[config.mk]
export PLATFORM = ihp-sg13g2
export DESIGN_NAME = phy_init_seq
export DESIGN_NICKNAME = d
export VERILOG_FILES = /design/src/rtl/phy_init_seq.sv
export SDC_FILE = /design/constraint.sdc
export NUM_CORES = 1
export LEC_CHECK = 0
export BUFFER_PORTS_ARGS = -buffer_cell sg13g2_buf_2
export CORE_MARGIN = 18
export CORE_UTILIZATION = 45
export CTS_BUF_LIST = sg13g2_buf_16
export CTS_CLUSTER_DIAMETER = 50
export DETAILED_ROUTE_END_ITERATION = 7
export PLACE_DENSITY = 0.78
export SLEW_MARGIN = 5
export SYNTH_ARGS = -nofsm -noshare
export SYNTH_HDL_FRONTEND = slang
export SYNTH_SLANG_ARGS = --single-unit
[constraint.sdc]
create_clock -name clk -period 1.8 [get_ports clk]
set_clock_uncertainty 0.2 [all_clocks]
set_input_delay 0.36 -clock clk [delete_from_list [all_inputs] [get_ports clk]]
set_output_delay 0.36 -clock clk [all_outputs]
set_load 0.005 [all_outputs]
[src/rtl/phy_init_seq.sv]
// Brings an MDIO-attached PHY out of reset: soft reset, advertisement, autonegotiation,
// then keeps link_up current by polling the status register.
`timescale 1ns/1ps
module phy_init_seq #(
  parameter logic [4:0]  PHY_ADDR    = 5'd1,
  parameter logic [23:0] PWR_WAIT    = 24'd125000,
  parameter logic [23:0] POLL_GAP    = 24'd12500,
  parameter logic [7:0]  MAX_POLLS   = 8'd200,
  parameter logic [15:0] ADV_ABILITY = 16'h01E1
) (
  input  logic        clk,
  input  logic        rst_n,
  output logic        cmd_valid,
  input  logic        cmd_ready,
  output logic        cmd_write,
  output logic [4:0]  cmd_phy_addr,
  output logic [4:0]  cmd_reg_addr,
  output logic [15:0] cmd_wdata,
  input  logic        rsp_valid,
  input  logic [15:0] rsp_rdata,
  output logic        init_done,
  output logic        link_up,
  output logic        fault
);

  typedef enum logic [2:0] {
    ST_PWR_WAIT,
    ST_SRST_WR,
    ST_SRST_POLL,
    ST_ADV_WR,
    ST_AN_WR,
    ST_AN_POLL,
    ST_MONITOR,
    ST_FAULT
  } state_t;

  // PH_GAP is the idle countdown (power-up wait or poll spacing) before the next command.
  typedef enum logic [1:0] {
    PH_GAP,
    PH_ISSUE,
    PH_WAIT
  } phase_t;

  localparam logic [7:0]  POLL_LIMIT = (MAX_POLLS == 8'd0) ? 8'd1 : MAX_POLLS;
  localparam logic [4:0]  REG_BMCR   = 5'd0;
  localparam logic [4:0]  REG_BMSR   = 5'd1;
  localparam logic [4:0]  REG_ANAR   = 5'd4;
  localparam logic [15:0] BMCR_RESET = 16'h8000;
  localparam logic [15:0] BMCR_AN    = 16'h1200;

  state_t      state, state_n;
  phase_t      phase, phase_n;
  logic [23:0] timer, timer_n;
  logic [7:0]  poll_cnt, poll_n;
  logic        valid_n, write_n, done_n, link_n, fault_n;
  logic [4:0]  reg_n;
  logic [15:0] wdata_n;

  logic        issue;
  logic        issue_write;
  logic [4:0]  issue_reg;
  logic [15:0] issue_data;

  logic        srst_clear;
  logic        an_complete;
  logic        unused_rdata;

  assign cmd_phy_addr = PHY_ADDR;
  assign srst_clear   = ~rsp_rdata[15];
  assign an_complete  = rsp_rdata[5] & rsp_rdata[2];
  assign unused_rdata = ^{rsp_rdata[14:6], rsp_rdata[4:3], rsp_rdata[1:0]};

  always_ff @(posedge clk or negedge rst_n) begin
    if (!rst_n) begin
      state        <= ST_PWR_WAIT;
      phase        <= PH_GAP;
      timer        <= PWR_WAIT;
      poll_cnt     <= 8'd0;
      cmd_valid    <= 1'b0;
      cmd_write    <= 1'b0;
      cmd_reg_addr <= 5'd0;
      cmd_wdata    <= 16'h0000;
      init_done    <= 1'b0;
      link_up      <= 1'b0;
      fault        <= 1'b0;
    end else begin
      state        <= state_n;
      phase        <= phase_n;
      timer        <= timer_n;
      poll_cnt     <= poll_n;
      cmd_valid    <= valid_n;
      cmd_write    <= write_n;
      cmd_reg_addr <= reg_n;
      cmd_wdata    <= wdata_n;
      init_done    <= done_n;
      link_up      <= link_n;
      fault        <= fault_n;
    end
  end

  always_comb begin
    state_n     = state;
    phase_n     = phase;
    timer_n     = timer;
    poll_n      = poll_cnt;
    valid_n     = cmd_valid;
    write_n     = cmd_write;
    reg_n       = cmd_reg_addr;
    wdata_n     = cmd_wdata;
    done_n      = init_done;
    link_n      = link_up;
    fault_n     = fault;
    issue       = 1'b0;
    issue_write = 1'b0;
    issue_reg   = REG_BMCR;
    issue_data  = 16'h0000;

    unique case (phase)
      PH_GAP: begin
        if (state == ST_FAULT) begin
          timer_n = 24'd0;
        end else if (timer != 24'd0) begin
          timer_n = timer - 24'd1;
        end else if (state == ST_PWR_WAIT) begin
          state_n     = ST_SRST_WR;
          issue       = 1'b1;
          issue_write = 1'b1;
          issue_reg   = REG_BMCR;
          issue_data  = BMCR_RESET;
        end else begin
          issue     = 1'b1;
          issue_reg = (state == ST_SRST_POLL) ? REG_BMCR : REG_BMSR;
          if (state != ST_MONITOR) begin
            poll_n = poll_cnt + 8'd1;
          end
        end
      end

      PH_ISSUE: begin
        if (cmd_ready) begin
          valid_n = 1'b0;
          phase_n = PH_WAIT;
        end
      end

      PH_WAIT: begin
        if (rsp_valid) begin
          // Default follow-up is another gap; states that issue or fault override it.
          phase_n = PH_GAP;
          timer_n = POLL_GAP;
          unique case (state)
            ST_SRST_WR: begin
              state_n = ST_SRST_POLL;
              poll_n  = 8'd0;
            end
            ST_SRST_POLL: begin
              if (srst_clear) begin
                state_n     = ST_ADV_WR;
                issue       = 1'b1;
                issue_write = 1'b1;
                issue_reg   = REG_ANAR;
                issue_data  = ADV_ABILITY;
              end else if (poll_cnt >= POLL_LIMIT) begin
                state_n = ST_FAULT;
              end
            end
            ST_ADV_WR: begin
              state_n     = ST_AN_WR;
              issue       = 1'b1;
              issue_write = 1'b1;
              issue_reg   = REG_BMCR;
              issue_data  = BMCR_AN;
            end
            ST_AN_WR: begin
              state_n = ST_AN_POLL;
              poll_n  = 8'd0;
            end
            ST_AN_POLL: begin
              if (an_complete) begin
                state_n = ST_MONITOR;
                done_n  = 1'b1;
                link_n  = 1'b1;
              end else if (poll_cnt >= POLL_LIMIT) begin
                state_n = ST_FAULT;
              end
            end
            ST_MONITOR: begin
              link_n = rsp_rdata[2];
            end
            default: begin
              phase_n = phase;
              timer_n = timer;
            end
          endcase
        end
      end

      default: begin
        phase_n = PH_GAP;
      end
    endcase

    if (issue) begin
      phase_n = PH_ISSUE;
      valid_n = 1'b1;
      write_n = issue_write;
      reg_n   = issue_reg;
      wdata_n = issue_data;
    end

    if (state_n == ST_FAULT) begin
      phase_n = PH_GAP;
      valid_n = 1'b0;
      done_n  = 1'b0;
      link_n  = 1'b0;
      fault_n = 1'b1;
    end
  end

endmodule

# ---- Word level (Yosys, flattened, before mapping)
# Index checks and enable logic that the tools add are counted.
dict set report word_totals {
  input_bits 20
  regBits 63
  out_inout_bits 31
}
dict set report op_classes {
  n_eq_ne 24
  n_reduce_logical 19
  muxes 65
  n_lt_le_gt_ge 1
  addsub 2
  n_bitwise 1
}
# operator count
set op_table {}
lappend op_table {{2-to-1 mux 24 bit} 4}
lappend op_table {{2-to-1 mux 16 bit} 3}
lappend op_table {{2-to-1 mux 8 bit} 6}
lappend op_table {{one-hot mux 24 bit (2 select lines)} 1}
lappend op_table {{one-hot mux 16 bit (2 select lines)} 1}
lappend op_table {{2-to-1 mux 3 bit} 10}
lappend op_table {{one-hot mux 13 bit (2 select lines)} 1}
lappend op_table {{nonzero test 24 bit} 1}
lappend op_table {{subtractor 24 x 1 -> 24 bit, second input constant} 1}
lappend op_table {{2-to-1 mux 1 bit} 23}
lappend op_table {{one-hot mux 8 bit (2 select lines)} 1}
lappend op_table {{AND reduction 4 bit} 4}
lappend op_table {{== test 3 bit, second input constant} 5}
lappend op_table {{one-hot mux 3 bit (5 select lines)} 1}
lappend op_table {{!= test 2 bit, second input constant} 7}
lappend op_table {{2-to-1 mux 13 bit} 1}
lappend op_table {{!= test 3 bit, second input constant} 4}
lappend op_table {{!= test 4 bit, second input constant} 3}
lappend op_table {{one-hot mux 3 bit (2 select lines)} 2}
lappend op_table {{2-to-1 mux 2 bit} 5}
lappend op_table {{nonzero test 2 bit} 5}
lappend op_table {{2-to-1 mux 9 bit} 1}
lappend op_table {{nonzero test 3 bit} 3}
lappend op_table {{adder 8 x 1 -> 8 bit, second input constant} 1}
lappend op_table {{other kinds (14)} 18}

# ---- Longest topological paths before layout
# Gate-level depths: netlist of the first run.
dict set report logic_depth {
  ltp_word 9
  depth_mapped 9
  depth_no_buf 6
}

# ---- Worst setup path after synthesis of the first run
# OpenSTA, ideal clock, no wires.
dict set report synth_timing {
  kind {flip-flop to flip-flop}
  from {register phase[1]}
  to {register fault}
  arrival_ns 1.288
  synth_period_minus_slack_ns 1.607
  required_ns 1.482
  setup_ns 0.118
  path_slack_ns 0.193
  stages_incl_launch_ff 7
  cell_sequence {dfrbpq_1 nor2_1 nand3_1 nor4_2 nand2_2 a221oi_1 or2_1}
}
dict set report synth_between {
  elab_chain_cells 3
}
# item line_no
set synth_rtl {}
lappend synth_rtl {{from (decl)} 52} ;# phase_t phase, phase_n;
lappend synth_rtl {{from (signal assigned)} 88} ;# phase <= phase_n;
lappend synth_rtl {{== test 2 bit / logical NOT 2 bit (equally long branches)} 118} ;# unique case (phase)
lappend synth_rtl {{one-hot mux 3 bit (2 select lines) (*)} 118}
lappend synth_rtl {{== test 3 bit (*)} 211} ;# if (state_n == ST_FAULT) begin
lappend synth_rtl {{to (signal assigned)} 97} ;# fault <= fault_n;
lappend synth_rtl {{to (decl)} 23} ;# output logic fault
# Every way passes the cells marked *; elsewhere a longest branch is shown, timed or not.
# A chain may end at the register's enable or synchronous reset.

# ---- Worst setup path in the final report of the first run
dict set report layout_timing {
  from {register timer[6]}
  to {register timer[2]}
}
dict set report layout_between {
  elab_chain_cells 3
}
# item line_no
set layout_rtl {}
lappend layout_rtl {{from (decl)} 53} ;# logic [23:0] timer, timer_n;
lappend layout_rtl {{from (signal assigned)} 89} ;# timer <= timer_n;
lappend layout_rtl {{nonzero test 24 bit} 122} ;# end else if (timer != 24'd0) begin
lappend layout_rtl {{!= test 3 bit (no source line)} --}
lappend layout_rtl {{AND reduction 4 bit (no source line)} --}
# Every way passes these cells.

==> results of run 1 <==
timing repair:
item	in CTS	in global routing
setup endpoints to repair	0	14
resized for setup	0	4
hold buffers	0	0
critical path: stages, from the launching register on:
cell and delay, ns:
dfrbpq_1 0.21, nor2b_1 0.17, nand4_1 0.18, nor4_2 0.28, a221oi_1 0.17, buf_4 0.14, buf_1 0.10, a21oi_1 0.08
a21oi_1 0.04
synth_stat cells, drive strengths merged:
library cell | n | area, µm²
dfrbpq | 46 | 2250
o21ai | 45 | 408
nand2 | 34 | 254
buf | 32 | 236
a21oi | 28 | 254
nor2 | 23 | 167
inv | 16 | 87.1
nand3 | 16 | 145
nor3 | 11 | 99.8
nand2b | 9 | 81.6
nand4 | 9 | 98.0
nor2b | 9 | 85.3
nor4 | 8 | 109
and2 | 7 | 63.5
a21o | 6 | 76.2
a22oi | 5 | 54.2
or2 | 5 | 45.4
and3 | 4 | 50.8
mux2 | 4 | 72.6
a221oi | 3 | 43.5
nand3b | 3 | 38.1
or4 | 3 | 43.5
or3 | 2 | 25.4
tiehi | 1 | 7.26
tielo | 1 | 7.26
xnor2 | 1 | 14.5
through the flow:
| stage | total power (µW) | cells | setup WS [ns] |
|---|---|---|---|
| 6_report | 2380 | 376 | 0.113 |
| 5_1_grt | 2440 | 376 | 0.00349 |
| 4_1_cts | 2390 | 376 | 0.0214 |
| 3_5_place_dp | 1350 | 365 | 0.0303 |
| 3_3_place_gp | 1350 | 365 | 0.0516 |
| 2_1_floorplan | 1330 | 345 | 0.193 |
cells in the final DEF (no fill, tap or decap), drive strengths merged, types with 9 or more instances in the layout:
master,synthesis,final
tielo,1,15
nand4,9,9
a21oi,28,28
o21ai,45,45
dfrbpq,46,46
nor2,23,23
nor2b,9,9
nand3,16,16
nand2,34,34
nor3,11,11
inv,16,18
nand2b,9,9
buf,32,61
flip-flops by register name, summed over array words and instances (netlist names), 2 cells and up:
name       cells
timer         24
poll_cnt       8
cmd_wdata      3
state          3
phase          2
worst paths after layout:
check                      cells after the start         to  slack, ns  startpoint
max                                            8   timer[2]       0.11    timer[6]
min                                            2  timer[23]       0.07   timer[23]
max reg2reg                                    8   timer[2]       0.11    timer[6]
min reg2reg                                    2  timer[23]       0.07   timer[23]
max in group asynchronous                      3  timer[23]       0.76       rst_n
min in group asynchronous                      1   state[2]       0.22       rst_n
power groups by stage:
stage | Combinational, µW | Clock (µW) | Sequential, µW
2_1_floorplan | 12.5 | 0 | 1320
3_3_place_gp | 28.6 | 0 | 1320
3_5_place_dp | 29.4 | 0 | 1320
4_1_cts | 29.5 | 1050 | 1310
5_1_grt | 34.8 | 1090 | 1310
6_report | 30.6 | 1040 | 1310
layer usage:
layer	vias to the layer above	part of all wire (%)
Metal5	-	0.41
Metal4	2	3.8
Metal3	76	45
Metal2	1129	51
Metal1	1252	-
logic make-up (layout without fill, tap and decap cells):
logic type | after synthesis | count (layout) | synth area share, %
simple gates | 143 | 143 | 27.1
compound gates | 87 | 87 | 17.3
buf+inv | 48 | 79 | 6.70
flops | 46 | 46 | 46.7
mux | 4 | 4 | 1.51
other cells | 2 | 16 | 0.301
xor+xnor | 1 | 1 | 0.301
final cells by class:
class	count	area (µm²)	share of cell area, %
flip-flops and latches	46	2250	40.6
multi-input cells	235	2240	40.3
repair buffers	52	435	7.85
clock buffers	9	408	7.36
tie cells	16	116	2.09
inverters	16	87.1	1.57
clock inverters	2	10.9	0.196
==> results.cfg, run 1 <==
[run_status]
status = completed

[route]
post-route-drc-count = 0
metal3_length_mm = 3.97
final_antenna_net_count = 0
drt_iter0_markers = 181
dr_total_vias = 2459
metal4_length_um = 334
wire_per_inst_um = 23.5
wirelength_mm = 8.82
first_pass_iters = 4
wl_metal2_mm = 4.48
via_per_inst = 6.54

[cells_and_area]
drive_gt1_share_pct = 10.9
n_antenna_cell = 0
finish.utilization_pct = 52.7
nets = 396
fillers = 589
fin_area_um2 = 5550
area_growth_pct = 15.1

[power_and_ir_drop]
p_leak_uw = 0.345
p_per_area_nw_per_um2 = 429
sw_frac_of_total_pct = 14.0
p_seq_share_pct = 55.1
p_int_uw = 2050
p_clk_share_pct = 43.7
p_sw_uw = 333
combPwrFrac_pct = 1.3
vdd_ir_drop_max_v = 0.00321

[setup_path]
worst_ep_arrival_time_ns = 1.53
cp-start-kind = flip-flop
endpoint_kind = flip-flop
required_ns = 1.64
critPathKind = reg -> reg
worst-path-max-fanout = 8

[clock_network]
clk_pin_slew_worst_paths_ns = 0.02
cts_root_buffer = buf_16
insertion_delay_ns = 0.16
cts_buffers = 9
cts_setup_buffers = 0
cts_tree = built
clockBufferDepth = 2
cts_sinks = 46
h-tree-depth = 3

[yosys]
syn_area_um2 = 4820
yosysUniqueCellTypes = 30
synthCells = 331
ys.warnings.count = 1
avgSynthCellArea_um2 = 14.6
seq_area_frac_synth_pct = 46.7
yosys_register_bits = 46

[floorplanning]
die_x_um = 140
die_area_um2 = 19500
nWellTaps = 0
num_rows = 27
core_area_um2 = 10500
pin_count = 51
start_util_pct = 45.8
die_h_um = 140

[sta]
rsz0062_at_grt = no
fmax_mhz = 593
finalSetupViolations = 0
setup_tns_ns = 0
whs_ns = 0.0685
min_period_ns = 1.69
hold_viol = 0
slew_violations = 0
maxSlewHeadroom_pct = 83.6
min_period_over_period_pct = 93.7
drv_fanout = 0
worst_pin_slew_ns = 0.411

[global_route]
grt_use_metal4_pct = 0
use_metal3_pct = 10.4
grt_remaining_overflow = 0
grt_pass1_vias = 2363
antenna_found_initial = 0
grt.metal2_usage_pct = 15.7
grt-busiest-layer = Metal2
grt_max_degree = 9
grt_pass1_wl_mm = 14.2
grt.total_usage_pct = 6.37

[min_path]
hp-class = reg -> reg

[placement]
dp_hpwl_mm = 6.70
placed_area_um2 = 5110
place_congestion = 0.528
port_buffers = 21

[run]
maxCapViolations = 0
Note: power is estimated with default switching activity, not from simulation.
==> run 2, diff against run 1 <==
- GPL_TIMING_DRIVEN: not set -> 0
==> run 2 against run 1 <==
Against the previous run: critical endpoint is now timer[4]; final cell count rose by 10%; sequential power barely moved; first-iteration DRC count fell by 25%; largest cell class is now multi-input gates.
==> results.cfg, run 2 (synthesis results as in run 1) <==
[global_route]
grt_max_degree = 9
grt_remaining_overflow = 0
antenna_found_initial = 0
grt.total_usage_pct = 7.14
grt_pass1_wl_mm = 15.8
grt_pass1_vias = 2649

[placement]
dp_hpwl_mm = 7.20
place_congestion = 0.511
port_buffers = 21
pre_cts_slack_ns = -0.392
dp.cells = 382

[sta]
drv_fanout = 0
whs_ns = 0.0659
rsz0062_at_grt = yes
worst_slack_ns = 0.0149
finalSetupViolations = 0
setup_tns_ns = 0
worst_pin_slew_ns = 0.385
hold_viol = 0
min_period_ns = 1.79
fmax_mhz = 560
slew_violations = 0
min_period_over_period_pct = 99.2
maxSlewHeadroom_pct = 84.6

[setup_path]
required_ns = 1.62
critPathKind = reg -> reg
worst-path-max-fanout = 8
endpoint_kind = flip-flop
cp-start-kind = flip-flop
worst_ep_arrival_time_ns = 1.61

[power_and_ir_drop]
p_seq_share_pct = 54.8
p_per_area_nw_per_um2 = 407
p_sw_uw = 340
sw_frac_of_total_pct = 14.2
combPwrFrac_pct = 1.6
p_int_uw = 2050
p_leak_uw = 0.326
p_clk_share_pct = 43.6
power_uw = 2390
vdd_ir_drop_max_v = 0.00701

[clock_network]
insertion_delay_ns = 0.16
cts_sinks = 46
cts_tree = built
cts_root_buffer = buf_16
clk_pin_slew_worst_paths_ns = 0.02
ctsHoldBuffers = 0
h-tree-depth = 3
cts_buffers = 9
clockBufferDepth = 2

[cells_and_area]
n_antenna_cell = 0
layout_common_cells = buf_1 (56), o21ai_1 (45), dfrbpq_1 (43)
final_cell_count_no_fill = 414
top_regs = timer x24, poll_cnt x8
drive_gt1_share_pct = 14.5
fillers = 589
layout_commonest_cell = buf_1
largest_reg_flops = 24
area_growth_pct = 22.1
largest-register = timer
nets = 434

[route]
final_antenna_net_count = 0
wire_per_inst_um = 23.8
first_pass_iters = 4
drt_iter0_markers = 135
via_per_inst = 6.17
wirelength_mm = 9.84
dr_total_vias = 2554
post-route-drc-count = 0

[floorplanning]
nWellTaps = 0
die_x_um = 140
die_area_um2 = 19500
die_h_um = 140
core_area_um2 = 10500
pin_count = 51
start_util_pct = 45.8
num_rows = 27

[run]
maxCapViolations = 0

[min_path]
hp-class = reg -> reg

[run_status]
status = completed
==> run 2: repair_timing <==
action                     in CTS  in global routing
setup buffers                   5                 18
cloned                          0                  0
pin swaps                       4                 10
gates resized for setup         7                 14
setup endpoints to repair      40                 32
==> run 2: metrics by stage <==
| stage | instance area [µm²] | util [%] |
|---|---|---|
| after CTS | 5710 | 54.2 |
| after detailed placement | 5230 | 49.6 |
| after global routing | 5890 | 55.9 |
| final | 5890 | 55.9 |
| after floorplan | 4920 | - |
| after global placement | 5110 | 48.5 |
==> run 2: final cells by class <==
cell class                      instances  area [µm²]  share of cell area [%]
Tie cell                               16         116                    1.97
Sequential cell                        46        2260                    38.4
Clock buffer                            9         408                    6.94
Clock inverter                          2        10.9                   0.185
Buffer                                 31         230                    3.91
Timing Repair Buffer                   59         501                    8.51
Inverter                               16        87.1                    1.48
Multi-Input combinational cell        235        2270                    38.6
==> run 2: power by group through the flow <==
stage	registers, µW	clock network, µW	logic [µW]
2_1_floorplan	1320	0	12.5
3_3_place_gp	1320	0	31.3
3_5_place_dp	1320	0	35.1
4_1_cts	1310	1060	35.5
5_1_grt	1310	1100	42.2
6_report	1310	1040	37.3
==> run 2: worst paths after layout <==
kind                            slack, ns         to  startpoint  cells past startpoint
worst max-delay path                 0.01   timer[4]    timer[2]                     10
worst min-delay path                 0.07  timer[23]   timer[23]                      2
worst max register to register       0.01   timer[4]    timer[2]                     10
worst min register to register       0.07  timer[23]   timer[23]                      2
max in group asynchronous            0.66   timer[0]       rst_n                      3
min in group asynchronous            0.35   timer[6]       rst_n                      2
==> run 2: worst max-delay path: stages, from the launching register on <==
cell and delay (ns):
dfrbpq_1 0.22, nor4_2 0.20, nand2_2 0.14, nor4_2 0.22, buf_1 0.12, a221oi_1 0.09
buf_2 0.12, buf_2 0.10, buf_4 0.11, nor2_1 0.08, a221oi_1 0.05
==> run 2: routing by layer <==
layer   vias up  track usage (%)  routed length, µm
Metal5        -                0                  0
Metal4        0            0.458                375
Metal3       61             11.0               4220
Metal2     1171             18.1               5250
Metal1     1322                -                  -
==> run 3, diff against run 2 <==
- CTS_BUF_LIST: sg13g2_buf_16 -> sg13g2_buf_4 sg13g2_buf_8
- PLACE_DENSITY: 0.78 -> not set
- PLACE_DENSITY_LB_ADDON: not set -> 0.08
==> run 3 against run 2 <==
Against the previous run: global-route usage grew 0.11 points; via count rose by 1.4%; combinational power increased by 4%; clock power shrank 60%; non-clock buffer count increased by 8; worst hold slack better by 0.015 ns; total power shrank 26%; worst setup slack better by 0.082 ns; critical path depth did not move; critical path type unchanged; critical endpoint is now cmd_valid.
==> results.cfg, run 3 (synthesis results as in run 1) <==
[cells_and_area]
drive_gt1_share_pct = 15.4
final_cell_count_no_fill = 422
n_antenna_cell = 0
largest-register = timer
layout_common_cells = buf_1 (62), o21ai_1 (45), dfrbpq_1 (39)
largest_reg_flops = 24
nets = 442
finish.utilization_pct = 54.0
top_regs = timer x24, poll_cnt x8
layout_commonest_cell = buf_1
area_growth_pct = 18.0

[min_path]
hold_start = timer[23]
worstHoldPathCells = 2
hp-class = reg -> reg

[sta]
worst_pin_slew_ns = 0.391
worst_slack_ns = 0.0974
fmax_mhz = 587
finalSetupViolations = 0
drv_fanout = 0
hold_viol = 0
min_period_ns = 1.70
min_period_over_period_pct = 94.6
setup_tns_ns = 0
slew_violations = 0
maxSlewHeadroom_pct = 84.4

[power_and_ir_drop]
p_seq_share_pct = 74.1
sw_frac_of_total_pct = 14.6
p_per_area_nw_per_um2 = 310
combPwrFrac_pct = 2.2
p_clk_share_pct = 23.7
vdd_ir_drop_max_v = 0.00231
p_leak_uw = 0.324
p_sw_uw = 256
p_int_uw = 1500

[clock_network]
insertion_delay_ns = 0.24
cts_tree = built
clockBufferDepth = 2
cts_root_buffer = buf_4
ctsHoldBuffers = 0
clk_pin_slew_worst_paths_ns = 0.05
cts_sinks = 46
h-tree-depth = 3
cts_buffers = 9

[run]
maxCapViolations = 0

[setup_path]
critPathKind = reg -> reg
required_ns = 1.71
cp-start-kind = flip-flop
endpoint_kind = flip-flop
r2r-start = phase[1]
rr_worst_depth = 10
worst_ep_arrival_time_ns = 1.62
worst-path-max-fanout = 8
crit_path_start = phase[1]

[floorplanning]
die_x_um = 140
die_area_um2 = 19500
start_util_pct = 45.8
num_rows = 27
core_area_um2 = 10500
die_h_um = 140
pin_count = 51
nWellTaps = 0

[placement]
place_congestion = 0.492
port_buffers = 21
dp_hpwl_mm = 7.37
dp.cells = 383
pre_cts_slack_ns = -0.402

[route]
via_per_inst = 6.14
wirelength_mm = 10.0
final_antenna_net_count = 0
wl_metal2_mm = 5.27
first_pass_iters = 4
metal3_length_mm = 4.48
metal4_length_um = 265
drt_iter0_markers = 132
dr_total_vias = 2591
wire_per_inst_um = 23.7
post-route-drc-count = 0

[global_route]
grt.total_usage_pct = 7.25
grt_max_degree = 9
grt_remaining_overflow = 0
antenna_found_initial = 0
grt_pass1_wl_mm = 15.8
grt_pass1_vias = 2586

[run_status]
status = completed
==> run 3: final timing paths <==
| path | slack (ns) | end |
|---|---|---|
| worst max-delay path | 0.1 | cmd_valid |
| worst min-delay path | 0.08 | timer[23] |
| worst max register to register | 0.1 | cmd_valid |
| worst min register to register | 0.08 | timer[23] |
| max in group asynchronous | 0.78 | timer[2] |
| min in group asynchronous | 0.29 | timer[13] |
==> run 3: final cells by class <==
| class | count | area [µm²] |
|---|---|---|
| Fill cell | 619 | 4840 |
| Sequential cell | 46 | 2270 |
| Multi-Input combinational cell | 235 | 2270 |
| Timing Repair Buffer | 66 | 573 |
| Buffer | 32 | 240 |
| Clock buffer | 9 | 131 |
| Tie cell | 16 | 116 |
| Inverter | 16 | 87.1 |
| Clock inverter | 2 | 10.9 |
==> run 3: timing repair <==
action                                  4_1_cts  5_1_grt
resized for setup                             8       17
endpoints found under the setup margin       42       34
pin swaps                                     5       10
setup buffers                                 7       21
==> run 3: power groups by stage <==
| stage | registers, µW | clock network [µW] | logic (µW) |
|---|---|---|---|
| global route | 1300 | 470 | 44.5 |
| floorplan | 1320 | 0 | 12.5 |
| detailed placement | 1320 | 0 | 36.6 |
| CTS | 1300 | 430 | 36.8 |
| finish | 1310 | 417 | 38.8 |
| global placement | 1320 | 0 | 32.2 |
==> run 3: metal layers <==
metal | GRT usage, % | vias to the layer above | part of all wire, %
Metal3 | 11.6 | 62 | 45
Metal1 | - | 1338 | -
Metal4 | 0 | 2 | 2.6
Metal2 | 18.2 | 1189 | 53
Metal5 | 0 | - | 0.070
==> run 3: per-stage QoR <==
stage               area [µm²]  total power, µW  hold slack, ns
finish                    5690             1760          0.0810
global route              5690             1820          0.0963
CTS                       5460             1770          0.0811
detailed placement        5240             1360          0.0663
floorplan                 4920             1330          0.0457
global placement          5110             1350          0.0603
==> run 3: worst max-delay path, cell delays in order, from the launching register on <==
cell and delay (ns):
dfrbpq_2 0.21, buf_8 0.09, nor2b_2 0.11, buf_2 0.11, buf_4 0.12, nand3_1 0.09, buf_4 0.11, or4_1 0.16
a221oi_1 0.15, buf_2 0.15, o21ai_1 0.08
